--- config.mk ---
export PLATFORM = ihp-sg13g2
export DESIGN_NAME = mul_div_unit_flat
export DESIGN_NICKNAME = d
export VERILOG_FILES = /design/src/rtl/mul_div_unit_if.sv /design/src/rtl/mul_div_unit.sv /design/src/flat_wrapper.sv
export SDC_FILE = /design/constraint.sdc
export NUM_CORES = 1
export LEC_CHECK = 0
export BUFFER_PORTS_ARGS = -buffer_cell sg13g2_buf_2
export CORE_MARGIN = 20
export CORE_UTILIZATION = 65
export DETAILED_ROUTE_END_ITERATION = 10
export GPL_TIMING_DRIVEN = 0
export PLACE_DENSITY = 0.86
export SETUP_SLACK_MARGIN = 0.15
export SLEW_MARGIN = 10
export SYNTH_ARGS = -nofsm -noshare
export SYNTH_HDL_FRONTEND = slang
export SYNTH_SLANG_ARGS = --single-unit
--- constraint.sdc ---
create_clock -name clk -period 8.9 [get_ports clk]
set_clock_uncertainty 0.15 [all_clocks]
set_input_delay 0.89 -clock clk [delete_from_list [all_inputs] [get_ports clk]]
set_output_delay 0.89 -clock clk [all_outputs]
set_load 0.005 [all_outputs]
--- src/rtl/mul_div_unit_if.sv ---
// Handshake and operand bus between the register file read ports and the mul/div unit.
// The unit returns its result, tag and write strobe on the same bundle.
interface mul_div_unit_if #(
    parameter int WIDTH  = 64,
    parameter int REG_AW = 5
);
    logic              start;
    logic [1:0]        op;
    logic [WIDTH-1:0]  rs1_data;
    logic [WIDTH-1:0]  rs2_data;
    logic [REG_AW-1:0] rd_in;
    logic              busy;
    logic              done;
    logic [WIDTH-1:0]  result;
    logic [REG_AW-1:0] rd_out;

    modport master (
        output start, op, rs1_data, rs2_data, rd_in,
        input  busy, done, result, rd_out
    );

    modport slave (
        input  start, op, rs1_data, rs2_data, rd_in,
        output busy, done, result, rd_out
    );
endinterface

--- src/rtl/mul_div_unit.sv ---
// Iterative unsigned multiply/divide: one radix-2 step per clock, WIDTH steps per operation.
// Multiply and divide share one double-width {hi, lo} accumulator.
module mul_div_unit #(
    parameter int WIDTH  = 64,
    parameter int REG_AW = 5
) (
    input logic           clk,
    input logic           reset,
    mul_div_unit_if.slave bus
);
    localparam int CW = $clog2(WIDTH);

    typedef enum logic [1:0] {IDLE, RUN, DONE} state_t;

    state_t            state_q;
    logic [1:0]        op_q;
    logic [WIDTH-1:0]  hi_q;
    logic [WIDTH-1:0]  lo_q;
    logic [WIDTH-1:0]  opB_q;
    logic [WIDTH-1:0]  result_q;
    logic [REG_AW-1:0] rd_q;
    logic [CW-1:0]     count_q;
    logic              busy_q;
    logic              done_q;

    logic [WIDTH-1:0]  hi_d;
    logic [WIDTH-1:0]  lo_d;
    logic [WIDTH:0]    mulSum;
    logic [WIDTH:0]    divShift;
    logic              divByZero;

    assign divByZero = bus.op[1] && (bus.rs2_data == '0);

    // Multiply keeps the add carry as the bit shifted into hi; divide is restoring on {rem, quo}.
    always_comb begin
        mulSum   = {1'b0, hi_q} + (lo_q[0] ? {1'b0, opB_q} : '0);
        divShift = {hi_q, lo_q[WIDTH-1]};
        hi_d     = hi_q;
        lo_d     = lo_q;
        if (!op_q[1]) begin
            hi_d = mulSum[WIDTH:1];
            lo_d = {mulSum[0], lo_q[WIDTH-1:1]};
        end else if (divShift >= {1'b0, opB_q}) begin
            hi_d = divShift[WIDTH-1:0] - opB_q;
            lo_d = {lo_q[WIDTH-2:0], 1'b1};
        end else begin
            hi_d = divShift[WIDTH-1:0];
            lo_d = {lo_q[WIDTH-2:0], 1'b0};
        end
    end

    always_ff @(posedge clk) begin
        if (reset) begin
            state_q  <= IDLE;
            op_q     <= '0;
            hi_q     <= '0;
            lo_q     <= '0;
            opB_q    <= '0;
            result_q <= '0;
            rd_q     <= '0;
            count_q  <= '0;
            busy_q   <= 1'b0;
            done_q   <= 1'b0;
        end else begin
            case (state_q)
                IDLE, DONE: begin
                    done_q  <= 1'b0;
                    state_q <= IDLE;
                    if (bus.start) begin
                        op_q    <= bus.op;
                        rd_q    <= bus.rd_in;
                        hi_q    <= '0;
                        lo_q    <= bus.op[1] ? bus.rs1_data : bus.rs2_data;
                        opB_q   <= bus.op[1] ? bus.rs2_data : bus.rs1_data;
                        count_q <= '0;
                        // Divide by zero completes immediately with the conventional results.
                        if (divByZero) begin
                            result_q <= bus.op[0] ? bus.rs1_data : '1;
                            state_q  <= DONE;
                            done_q   <= 1'b1;
                        end else begin
                            state_q <= RUN;
                            busy_q  <= 1'b1;
                        end
                    end
                end
                RUN: begin
                    hi_q    <= hi_d;
                    lo_q    <= lo_d;
                    count_q <= count_q + CW'(1);
                    if (count_q == CW'(WIDTH - 1)) begin
                        result_q <= op_q[0] ? hi_d : lo_d;
                        state_q  <= DONE;
                        busy_q   <= 1'b0;
                        done_q   <= 1'b1;
                    end
                end
                default: begin
                    state_q <= IDLE;
                    busy_q  <= 1'b0;
                    done_q  <= 1'b0;
                end
            endcase
        end
    end

    assign bus.busy   = busy_q;
    assign bus.done   = done_q;
    assign bus.result = result_q;
    assign bus.rd_out = rd_q;
endmodule

--- src/flat_wrapper.sv ---
// flat-port wrapper written by rule: the top's interface ports become plain ports
module mul_div_unit_flat 
#(
    parameter int WIDTH  = 64,
    parameter int REG_AW = 5
)
  (clk, reset, bus_start, bus_op, bus_rs1_data, bus_rs2_data, bus_rd_in, bus_busy, bus_done, bus_result, bus_rd_out);
  mul_div_unit_if #(.WIDTH(WIDTH), .REG_AW(REG_AW)) bus_i ();
  input logic clk;
  input logic reset;
  input wire logic [$bits(bus_i.start)-1:0] bus_start;
  input wire logic [$bits(bus_i.op)-1:0] bus_op;
  input wire logic [$bits(bus_i.rs1_data)-1:0] bus_rs1_data;
  input wire logic [$bits(bus_i.rs2_data)-1:0] bus_rs2_data;
  input wire logic [$bits(bus_i.rd_in)-1:0] bus_rd_in;
  output wire logic [$bits(bus_i.busy)-1:0] bus_busy;
  output wire logic [$bits(bus_i.done)-1:0] bus_done;
  output wire logic [$bits(bus_i.result)-1:0] bus_result;
  output wire logic [$bits(bus_i.rd_out)-1:0] bus_rd_out;
  assign bus_i.start = bus_start;
  assign bus_i.op = bus_op;
  assign bus_i.rs1_data = bus_rs1_data;
  assign bus_i.rs2_data = bus_rs2_data;
  assign bus_i.rd_in = bus_rd_in;
  assign bus_busy = bus_i.busy;
  assign bus_done = bus_i.done;
  assign bus_result = bus_i.result;
  assign bus_rd_out = bus_i.rd_out;
  mul_div_unit #(.WIDTH(WIDTH), .REG_AW(REG_AW)) u_core (.clk(clk), .reset(reset), .bus(bus_i));
endmodule
==> results of run 1 <==
-- power breakdown --
part,switching [W],internal [W],total (W)
clock,0.000423,0.000724,0.00115
sequential,0.0000229,0.00172,0.00175
combinational,0.000577,0.000319,0.000896
-- sequential cells by signal, summed over array words and instances, names as in the netlist --
register           count
u_core.bus.busy        1
u_core.hi_q           64
u_core.opB_q          64
u_core.op_q            2
u_core.bus.done        1
u_core.count_q         6
u_core.bus.rd_out      5
u_core.lo_q           64
u_core.state_q         1
u_core.bus.result     64
-- cell families after synthesis --
logic type / after synthesis / share of synthesized area
compound gates: 966 / 0.202
xor+xnor: 288 / 0.0855
buf+inv: 562 / 0.110
flops: 272 / 0.272
mux: 195 / 0.0736
other cells: 1 / 0.000148
simple gates: 1514 / 0.256
-- per-stage QoR --
stage                     cell area (um2)  setup WS [ns]
after global placement              52800           4.13
after detailed placement            54900           1.58
after floorplan                     50900           5.86
after CTS                           56900           1.56
final                               56900          0.938
after global routing                56900           1.07
-- cell type report --
cell class | instances | area (um2)
fill | 3493 | 16600
multi-input combinational | 2963 | 30200
timing repair buffer | 503 | 4030
clock buffer | 49 | 2030
buffer | 438 | 4670
inverter | 124 | 704
sequential | 272 | 13300
tie | 272 | 1970
-- final timing paths --
path / endpoint / slack, ns / depth (start not counted) / startpoint
hold / removal: u_core.bus.rd_out[3] / 0.15 / 2 / u_core.bus.rd_out[3]
setup / recovery: u_core.bus.result[63] / 0.94 / 32 / u_core.lo_q[0]
setup reg to reg: u_core.bus.result[63] / 0.94 / 32 / u_core.lo_q[0]
hold reg to reg: u_core.bus.rd_out[3] / 0.15 / 2 / u_core.bus.rd_out[3]
-- Yosys cell counts, drive strengths merged --
cell type	instances	area (um2)
nor2	438	3180
buf	437	4650
nand2	435	3170
o21ai	360	3270
dfrbpq	272	13300
a21oi	254	2300
xnor2	223	3240
mux2	192	3490
a22oi	180	1950
nor3	151	1370
inv	124	704
nand2b	102	931
a221oi	100	1450
nand3	88	798
nor2b	87	797
a21o	72	914
xor2	65	943
and2	54	490
nor4	46	523
nand4	33	359
or2	31	283
nand3b	15	191
and3	14	178
or3	14	180
and4	3	43.5
mux4	3	114
or4	3	43.5
dlygate4sd1	1	14.5
tiehi	1	7.26
-- routing by layer --
metal	wire, um	up-vias	global-route usage	share of wire
Metal5	7600	-	0.0216	0.041
Metal4	34600	588	0.0852	0.18
Metal3	81900	3416	0.393	0.44
Metal2	63100	14935	0.473	0.34
Metal1	-	14611	-	-
-- worst reg2reg max path: cells and delay by family, from the launching register on --
family | cells | stage delay (ns)
AOI/OAI and AO/OA | 3 | 0.46
buffers and inverters | 27 | 6.78
and+or+nand+nor | 2 | 0.28
DFF | 1 | 0.17
==> summary.md, run 1 <==
| Metric | Value |
|---|---|
| Share of cells above drive strength 1 | `0.0944` |
| Worst Hold Class | `reg2reg` |
| Pin count of the biggest net entering global routing | `9` |
| Antenna violations before repair | `0` |
| Clock Sinks | `272` |
| Tcrit/Tclk final | `0.895` |
| First-pass GRT wire length | `258 mm` |
| Hold Buf Count CTS | `0` |
| Clk buf depth | `3` |
| Well Taps | `0` |
| Remaining design rule violation count | `0` |
| Most frequent CP cell | `buf_1` |
| Hold violation count in the final report | `0` |
| H-tree Lvls | `3` |
| Final setup TNS | `0 ns` |
| PostCTS Resize Cnt | `0` |
| Final Power | `0.00379 W` |
| Yosys cell types | `43` |
| GPL Wtd Cong | `0.634` |
| Maximum VDD drop | `1.48 mV` |
| Tmin final | `7.96 ns` |
| Via count | `33,550` |
| Number of placement rows | `71` |
| Ports | `209` |
| Post-synthesis sequential area ratio | `0.272` |
| Gr usage total | `0.240` |
| Post-Syn Area | `48,900 um2` |
| Postcts setup bufs | `0` |
| Routed vias/inst | `7.26` |
| Non-Filler Instances | `4,621` |
| Most frequent cells in the layout | `577 x buf_1, 437 x nor2_1, 432 x nand2_1` |
| Maximum clock rate | `126 MHz` |
| TritonCTS clock tree | `built` |
| Synth Warn # | `1` |
| Initial Util | `0.665` |
| Mapped Cells | `3,798` |
| Vias in the first global route | `30,511` |
| Die X | `314 um` |
| DRT iter0 DRCs | `4,536` |
| Post-DR wirelength/cell | `40.5 um` |
| Area growth, synth to finish | `16.4%` |
| Final setup fails | `0` |
| Critical path required time | `8.96 ns` |
| Die Ht | `314 um` |
| Placed cell count | `4,572` |
| Total core area | `73,600 um2` |
| Worst slew margin | `0.751` |
| Slowest CP cell | `buf_1` |
| Post-Route WL | `187 mm` |
| Syn avg cell area | `12.9 um2` |
| Critical path class | `reg2reg` |
| P_leak | `1350 nW` |
| Cell Pwr Density | `66.6 nW/um2` |
| CTS buffer count | `43` |
| # diodes | `0` |
| Seq cells post-synth | `272` |
| Buffers added on ports | `207` |
| Later-pin clock latency in the skew report | `0.34 ns` |
| First-pass iteration count of the detailed router | `5` |
| Slew Viols, Final | `0` |
| Critical path buffer and inverter count | `27` |
| Max-cap violations | `0` |
| Most common cell after layout, fill and taps aside | `buf_1` |
| HPWL Detailed | `152 mm` |
| Nets | `4,755` |
| CP delay by family, top | `buffers and inverters` |
| Die area | `98,800 um2` |
| Clock-pin slew on the worst setup and hold paths | `0.03 ns` |
| Antenna Violating Nets Remaining | `0` |
| CP Capture Type | `flip-flop` |
| Least-Margin Pin Slew | `0.625 ns` |
| Max FO, Critical Path | `8` |
| Max incr delay on CP | `0.48 ns` |
| Setup crit start kind | `flip-flop` |
| Final core utilization | `0.774` |
| Hold_ws | `0.152 ns` |
| Max-fanout violation count | `0` |
| Total grt overflow | `0` |
| Clock root buffer | `buf_8` |
| Status | `finished clean` |
| Unrepaired setup endpoints after global routing | `no` |
| Critical Path AT | `8.02 ns` |
No activity file was read; power rests on OpenSTA's default activity.
==> inputs of run 2 (changes only) <==
--- a/config.mk
+++ b/config.mk
@@ -6,7 +6,6 @@
 export NUM_CORES = 1
 export LEC_CHECK = 0
 export BUFFER_PORTS_ARGS = -buffer_cell sg13g2_buf_2
-export CORE_MARGIN = 20
 export CORE_UTILIZATION = 65
 export DETAILED_ROUTE_END_ITERATION = 10
 export GPL_TIMING_DRIVEN = 0
==> summary.md, run 2 (synthesis gave the netlist of run 1 again) <==
| Metric | Value |
|---|---|
| Status | `finished clean` |
| Later-pin clock latency in the skew report | `0.34 ns` |
| Tcrit/Tclk final | `0.894` |
| Max-fanout violation count | `0` |
| DRT iter0 DRCs | `4,638` |
| Routed wl Metal4 | `35.2 mm` |
| NetSw | `0.00102 W` |
| Vias in the first global route | `30,579` |
| Hold violation count in the final report | `0` |
| Via count | `33,538` |
| Least-Margin Pin Slew | `0.784 ns` |
| Die Ht | `309 um` |
| Final instance area | `56,900 um2` |
| Postcts setup bufs | `0` |
| HPWL Detailed | `151 mm` |
| FF-to-FF Start | `u_core.lo_q[0]` |
| H-tree Lvls | `3` |
| Clock Sinks | `272` |
| Register Area | `13,300 um2` |
| Share of cells above drive strength 1 | `0.0944` |
| FILL cells | `3,614` |
| Critical Path AT | `7.99 ns` |
| Ports | `209` |
| Metal3 wire length | `81.3 mm` |
| Nets | `4,755` |
| Share of total power in the clock network | `0.303` |
| Tmin final | `7.96 ns` |
| Max incr delay on CP | `0.42 ns` |
| Total core area | `74,500 um2` |
| Setup crit start kind | `flip-flop` |
| Antenna Violating Nets Remaining | `0` |
| Combinational share of power | `0.236` |
| Worst Setup SP | `u_core.lo_q[0]` |
| Most common cell after layout, fill and taps aside | `buf_1` |
| Area growth, synth to finish | `16.4%` |
| Critical path buffer and inverter count | `27` |
| Gr usage total | `0.247` |
| Max FO, Critical Path | `8` |
| Total grt overflow | `0` |
| Hold_sp | `u_core.bus.rd_out[2]` |
| CP delay by family, top | `buffers and inverters` |
| Slew Viols, Final | `0` |
| Wire length on Metal2 | `63.0 mm` |
| Initial Util | `0.657` |
| Post-placement cell area | `54,900 um2` |
| Unrepaired setup endpoints after global routing | `no` |
| # diodes | `0` |
| Remaining design rule violation count | `0` |
| Antenna violations before repair | `0` |
| Slowest CP cell | `buf_1` |
| TritonCTS clock tree | `built` |
| Flop pwr share | `0.461` |
| Die area | `95,700 um2` |
| Cell-internal power | `0.00277 W` |
| Critical path required time | `8.93 ns` |
| Worst slew margin | `0.687` |
| Post-Route WL | `186 mm` |
| PostCTS Resize Cnt | `0` |
| Maximum clock rate | `126 MHz` |
| Area of the multi-input gates | `30,200 um2` |
| Max-cap violations | `0` |
| Hold Buf Count CTS | `0` |
| Number of placement rows | `72` |
| Most frequent cells in the layout | `577 x buf_1, 437 x nor2_1, 432 x nand2_1` |
| Die X | `309 um` |
| Pin count of the biggest net entering global routing | `9` |
| Post-DR wirelength/cell | `40.2 um` |
| P_leak | `1400 nW` |
| Clock root buffer | `buf_8` |
| Final setup fails | `0` |
| Clock-pin slew on the worst setup and hold paths | `0.03 ns` |
| Final setup TNS | `0 ns` |
| GPL Wtd Cong | `0.637` |
| Maximum VDD drop | `1.37 mV` |
| CTS buffer count | `43` |
| First-pass GRT wire length | `257 mm` |
| Critical path class | `reg2reg` |
| CP Capture Type | `flip-flop` |
| Cell Pwr Density | `66.6 nW/um2` |
| First-pass iteration count of the detailed router | `5` |
| Well Taps | `0` |
| Buffers added on ports | `207` |
| Clk buf depth | `3` |
| Sw Ratio | `0.270` |
| Most frequent CP cell | `buf_1` |
| Routed vias/inst | `7.26` |
| Worst Hold Class | `reg2reg` |
run 2: cell counts in the layout (fill, tap and decap cells not counted):
No cell type changed its count.
run 2: layer usage:
| metal | vias up | global-route usage | share of wire |
|---|---|---|---|
| Metal1 | 14594 | - | - |
| Metal2 | 14891 | 0.490 | 0.34 |
| Metal3 | 3515 | 0.407 | 0.44 |
| Metal4 | 538 | 0.0913 | 0.19 |
| Metal5 | - | 0.0158 | 0.035 |
run 2: power by group through the flow:
stage	clock network, W	logic, W	registers (W)
floorplan	0	0.000530	0.00175
global placement	0	0.000771	0.00176
detailed placement	0	0.000839	0.00176
CTS	0.00112	0.000846	0.00175
global route	0.00117	0.000926	0.00175
finish	0.00115	0.000896	0.00175
run 2: metrics by stage:
step | std cells | setup slack [ns] | hold WS, ns | power [W] | util
floorplan | 4069 | 5.86 | 0.120 | 0.00228 | -
detailed placement | 4572 | 1.51 | 0.140 | 0.00260 | 0.737
global placement | 4276 | 4.11 | 0.137 | 0.00253 | 0.709
global route | 4621 | 1.08 | 0.164 | 0.00384 | 0.765
finish | 4621 | 0.940 | 0.148 | 0.00379 | 0.765
CTS | 4621 | 1.53 | 0.147 | 0.00372 | 0.765
run 2: path summary, 6_finish.rpt:
check / endpoint / slack (ns) / depth (start not counted)
setup / recovery: u_core.bus.result[42] / 0.94 / 31
hold / removal: u_core.bus.rd_out[2] / 0.15 / 2
hold reg to reg: u_core.bus.rd_out[2] / 0.15 / 2
setup reg to reg: u_core.bus.result[42] / 0.94 / 31
run 2: area by class of cell:
class | instances | share of cell area
timing repair buffer | 503 | 0.0707
buffer | 438 | 0.0820
clock buffer | 49 | 0.0356
multi-input combinational | 2963 | 0.531
inverter | 124 | 0.0124
sequential | 272 | 0.234
tie | 272 | 0.0347
run 2: tightest hold or removal path, cell delays in order, from the launching register on:
cell      delay (ns)
dfrbpq_1        0.17
nand2_1         0.04
a21oi_1         0.05
==> inputs of run 3 (changes only) <==
--- a/config.mk
+++ b/config.mk
@@ -6,10 +6,10 @@
 export NUM_CORES = 1
 export LEC_CHECK = 0
 export BUFFER_PORTS_ARGS = -buffer_cell sg13g2_buf_2
-export CORE_UTILIZATION = 65
+export CORE_UTILIZATION = 63
 export DETAILED_ROUTE_END_ITERATION = 10
 export GPL_TIMING_DRIVEN = 0
-export PLACE_DENSITY = 0.86
+export PLACE_DENSITY = 0.83
 export SETUP_SLACK_MARGIN = 0.15
 export SLEW_MARGIN = 10
 export SYNTH_ARGS = -nofsm -noshare
==> constraint.sdc (replaced) <==
create_clock -name clk -period 8.24 [get_ports clk]
set_clock_uncertainty 0.15 [all_clocks]
set_input_delay 0.824 -clock clk [delete_from_list [all_inputs] [get_ports clk]]
set_output_delay 0.824 -clock clk [all_outputs]
set_load 0.005 [all_outputs]
==> summary.md, run 3 (synthesis gave the netlist of run 1 again) <==
| Metric | Value |
|---|---|
| Post-DR wirelength/cell | `40.3 um` |
| Slowest CP cell | `buf_1` |
| Max-cap violations | `0` |
| Hold_sp | `u_core.bus.rd_out[2]` |
| Hold violation count in the final report | `0` |
| Status | `finished clean` |
| Remaining design rule violation count | `0` |
| Placement Setup Slack | `0.628 ns` |
| Reg2reg end | `u_core.bus.result[63]` |
| Unrepaired setup endpoints after global routing | `no` |
| Share of cells above drive strength 1 | `0.0946` |
| Via count | `33,330` |
| Clock root buffer | `buf_16` |
| Routed vias/inst | `7.21` |
| Final Power | `0.00418 W` |
| Nets | `4,755` |
| Critical path required time | `8.24 ns` |
| CTS buffer count | `43` |
| Later-pin clock latency in the skew report | `0.29 ns` |
| Hold Buf Count CTS | `0` |
| Number of placement rows | `73` |
| Least-Margin Pin Slew | `0.573 ns` |
| Clk buf depth | `3` |
| Critical path class | `reg2reg` |
| Tmin final | `8.17 ns` |
| PostCTS Resize Cnt | `0` |
| First-pass iteration count of the detailed router | `5` |
| Buffers added on ports | `207` |
| DRT iter0 DRCs | `4,889` |
| GPL Wtd Cong | `0.631` |
| Total grt overflow | `0` |
| HPWL Detailed | `152 mm` |
| Maximum clock rate | `122 MHz` |
| Post-placement cell area | `54,900 um2` |
| FF-to-FF Start | `u_core.lo_q[0]` |
| Slew Viols, Final | `0` |
| Antenna Violating Nets Remaining | `0` |
| Gr usage total | `0.240` |
| Maximum VDD drop | `2.75 mV` |
| H-tree Lvls | `3` |
| Max incr delay on CP | `0.38 ns` |
| Hold Path Stages | `2` |
| Vias in the first global route | `30,505` |
| # diodes | `0` |
| FF-to-FF setup slack | `0.07 ns` |
| Critical Path AT | `8.17 ns` |
| Final instance area | `57,100 um2` |
| Worst Setup SP | `u_core.lo_q[0]` |
| Well Taps | `0` |
| Final setup fails | `0` |
| Pin count of the biggest net entering global routing | `9` |
| Tcrit/Tclk final | `0.991` |
| Most frequent CP cell | `buf_1` |
| Worst slew margin | `0.771` |
| Worst Hold Class | `reg2reg` |
| Final core utilization | `0.745` |
| TritonCTS clock tree | `built` |
| Die X | `314 um` |
| Min-Delay Endpoint | `u_core.bus.rd_out[2]` |
| Max-fanout violation count | `0` |
| Most common cell after layout, fill and taps aside | `buf_1` |
| FILL cells | `3,657` |
| Max FO, Critical Path | `8` |
| Initial Util | `0.638` |
| CP Capture Type | `flip-flop` |
| Die Ht | `314 um` |
| Postcts setup bufs | `0` |
| Fin worst setup slack | `0.0705 ns` |
| Most frequent cells in the layout | `576 x buf_1, 437 x nor2_1, 432 x nand2_1` |
| First-pass GRT wire length | `257 mm` |
| Post-Route WL | `186 mm` |
| Ports | `209` |
| Total core area | `76,700 um2` |
| Die area | `98,400 um2` |
| Final setup TNS | `0 ns` |
| Area growth, synth to finish | `16.8%` |
| Clock-pin slew on the worst setup and hold paths | `0.03 ns` |
| Antenna violations before repair | `0` |
| Clock Sinks | `272` |
| Cell Pwr Density | `73.2 nW/um2` |
| Worst reg2reg path depth | `32` |
| P_leak | `1560 nW` |
| Setup crit start kind | `flip-flop` |
run 3: layer usage:
layer,vias up,global-route usage,wire [um]
Metal4,522,0.0738,32800
Metal1,14604,-,-
Metal3,3216,0.390,81500
Metal5,-,0.0265,8050
Metal2,14988,0.484,63900
run 3: worst max-delay path: cells and delay by family (launching register included):
family,cells,cell delay [ns]
buffers and inverters,27,6.90
AOI/OAI and AO/OA,4,0.65
DFF,1,0.17
and+or+nand+nor,1,0.13
run 3: cell type report:
| type | instances | area [um2] | area share |
|---|---|---|---|
| buffer | 438 | 4670 | 0.0817 |
| clock buffer | 49 | 2220 | 0.0389 |
| inverter | 124 | 704 | 0.0123 |
| multi-input combinational | 2963 | 30200 | 0.529 |
| sequential | 272 | 13300 | 0.233 |
| tie | 272 | 1970 | 0.0346 |
| timing repair buffer | 503 | 4030 | 0.0705 |
run 3: metrics by stage:
stage | instances | hold slack (ns)
3_3_place_gp | 4276 | 0.138
2_1_floorplan | 4069 | 0.120
4_1_cts | 4621 | 0.149
3_5_place_dp | 4572 | 0.142
6_report | 4621 | 0.148
5_1_grt | 4621 | 0.167
run 3: how the worst max path moves through the flow:
stage	endpoint	slack, ns	depth (start not counted)
finish	u_core.bus.result[63]	0.07	32
global route	u_core.bus.result[7]	0.18	33
CTS	u_core.bus.result[42]	0.56	31
detailed placement	u_core.bus.result[63]	0.63	32
global placement	u_core.bus.result[31]	3.46	11
floorplan	u_core.bus.result[58]	5.20	25
run 3: where the power goes:
part           switching (W)  total (W)  internal (W)
Combinational       0.000619   0.000964      0.000344
Clock               0.000467    0.00133      0.000865
Sequential         0.0000246    0.00189       0.00186
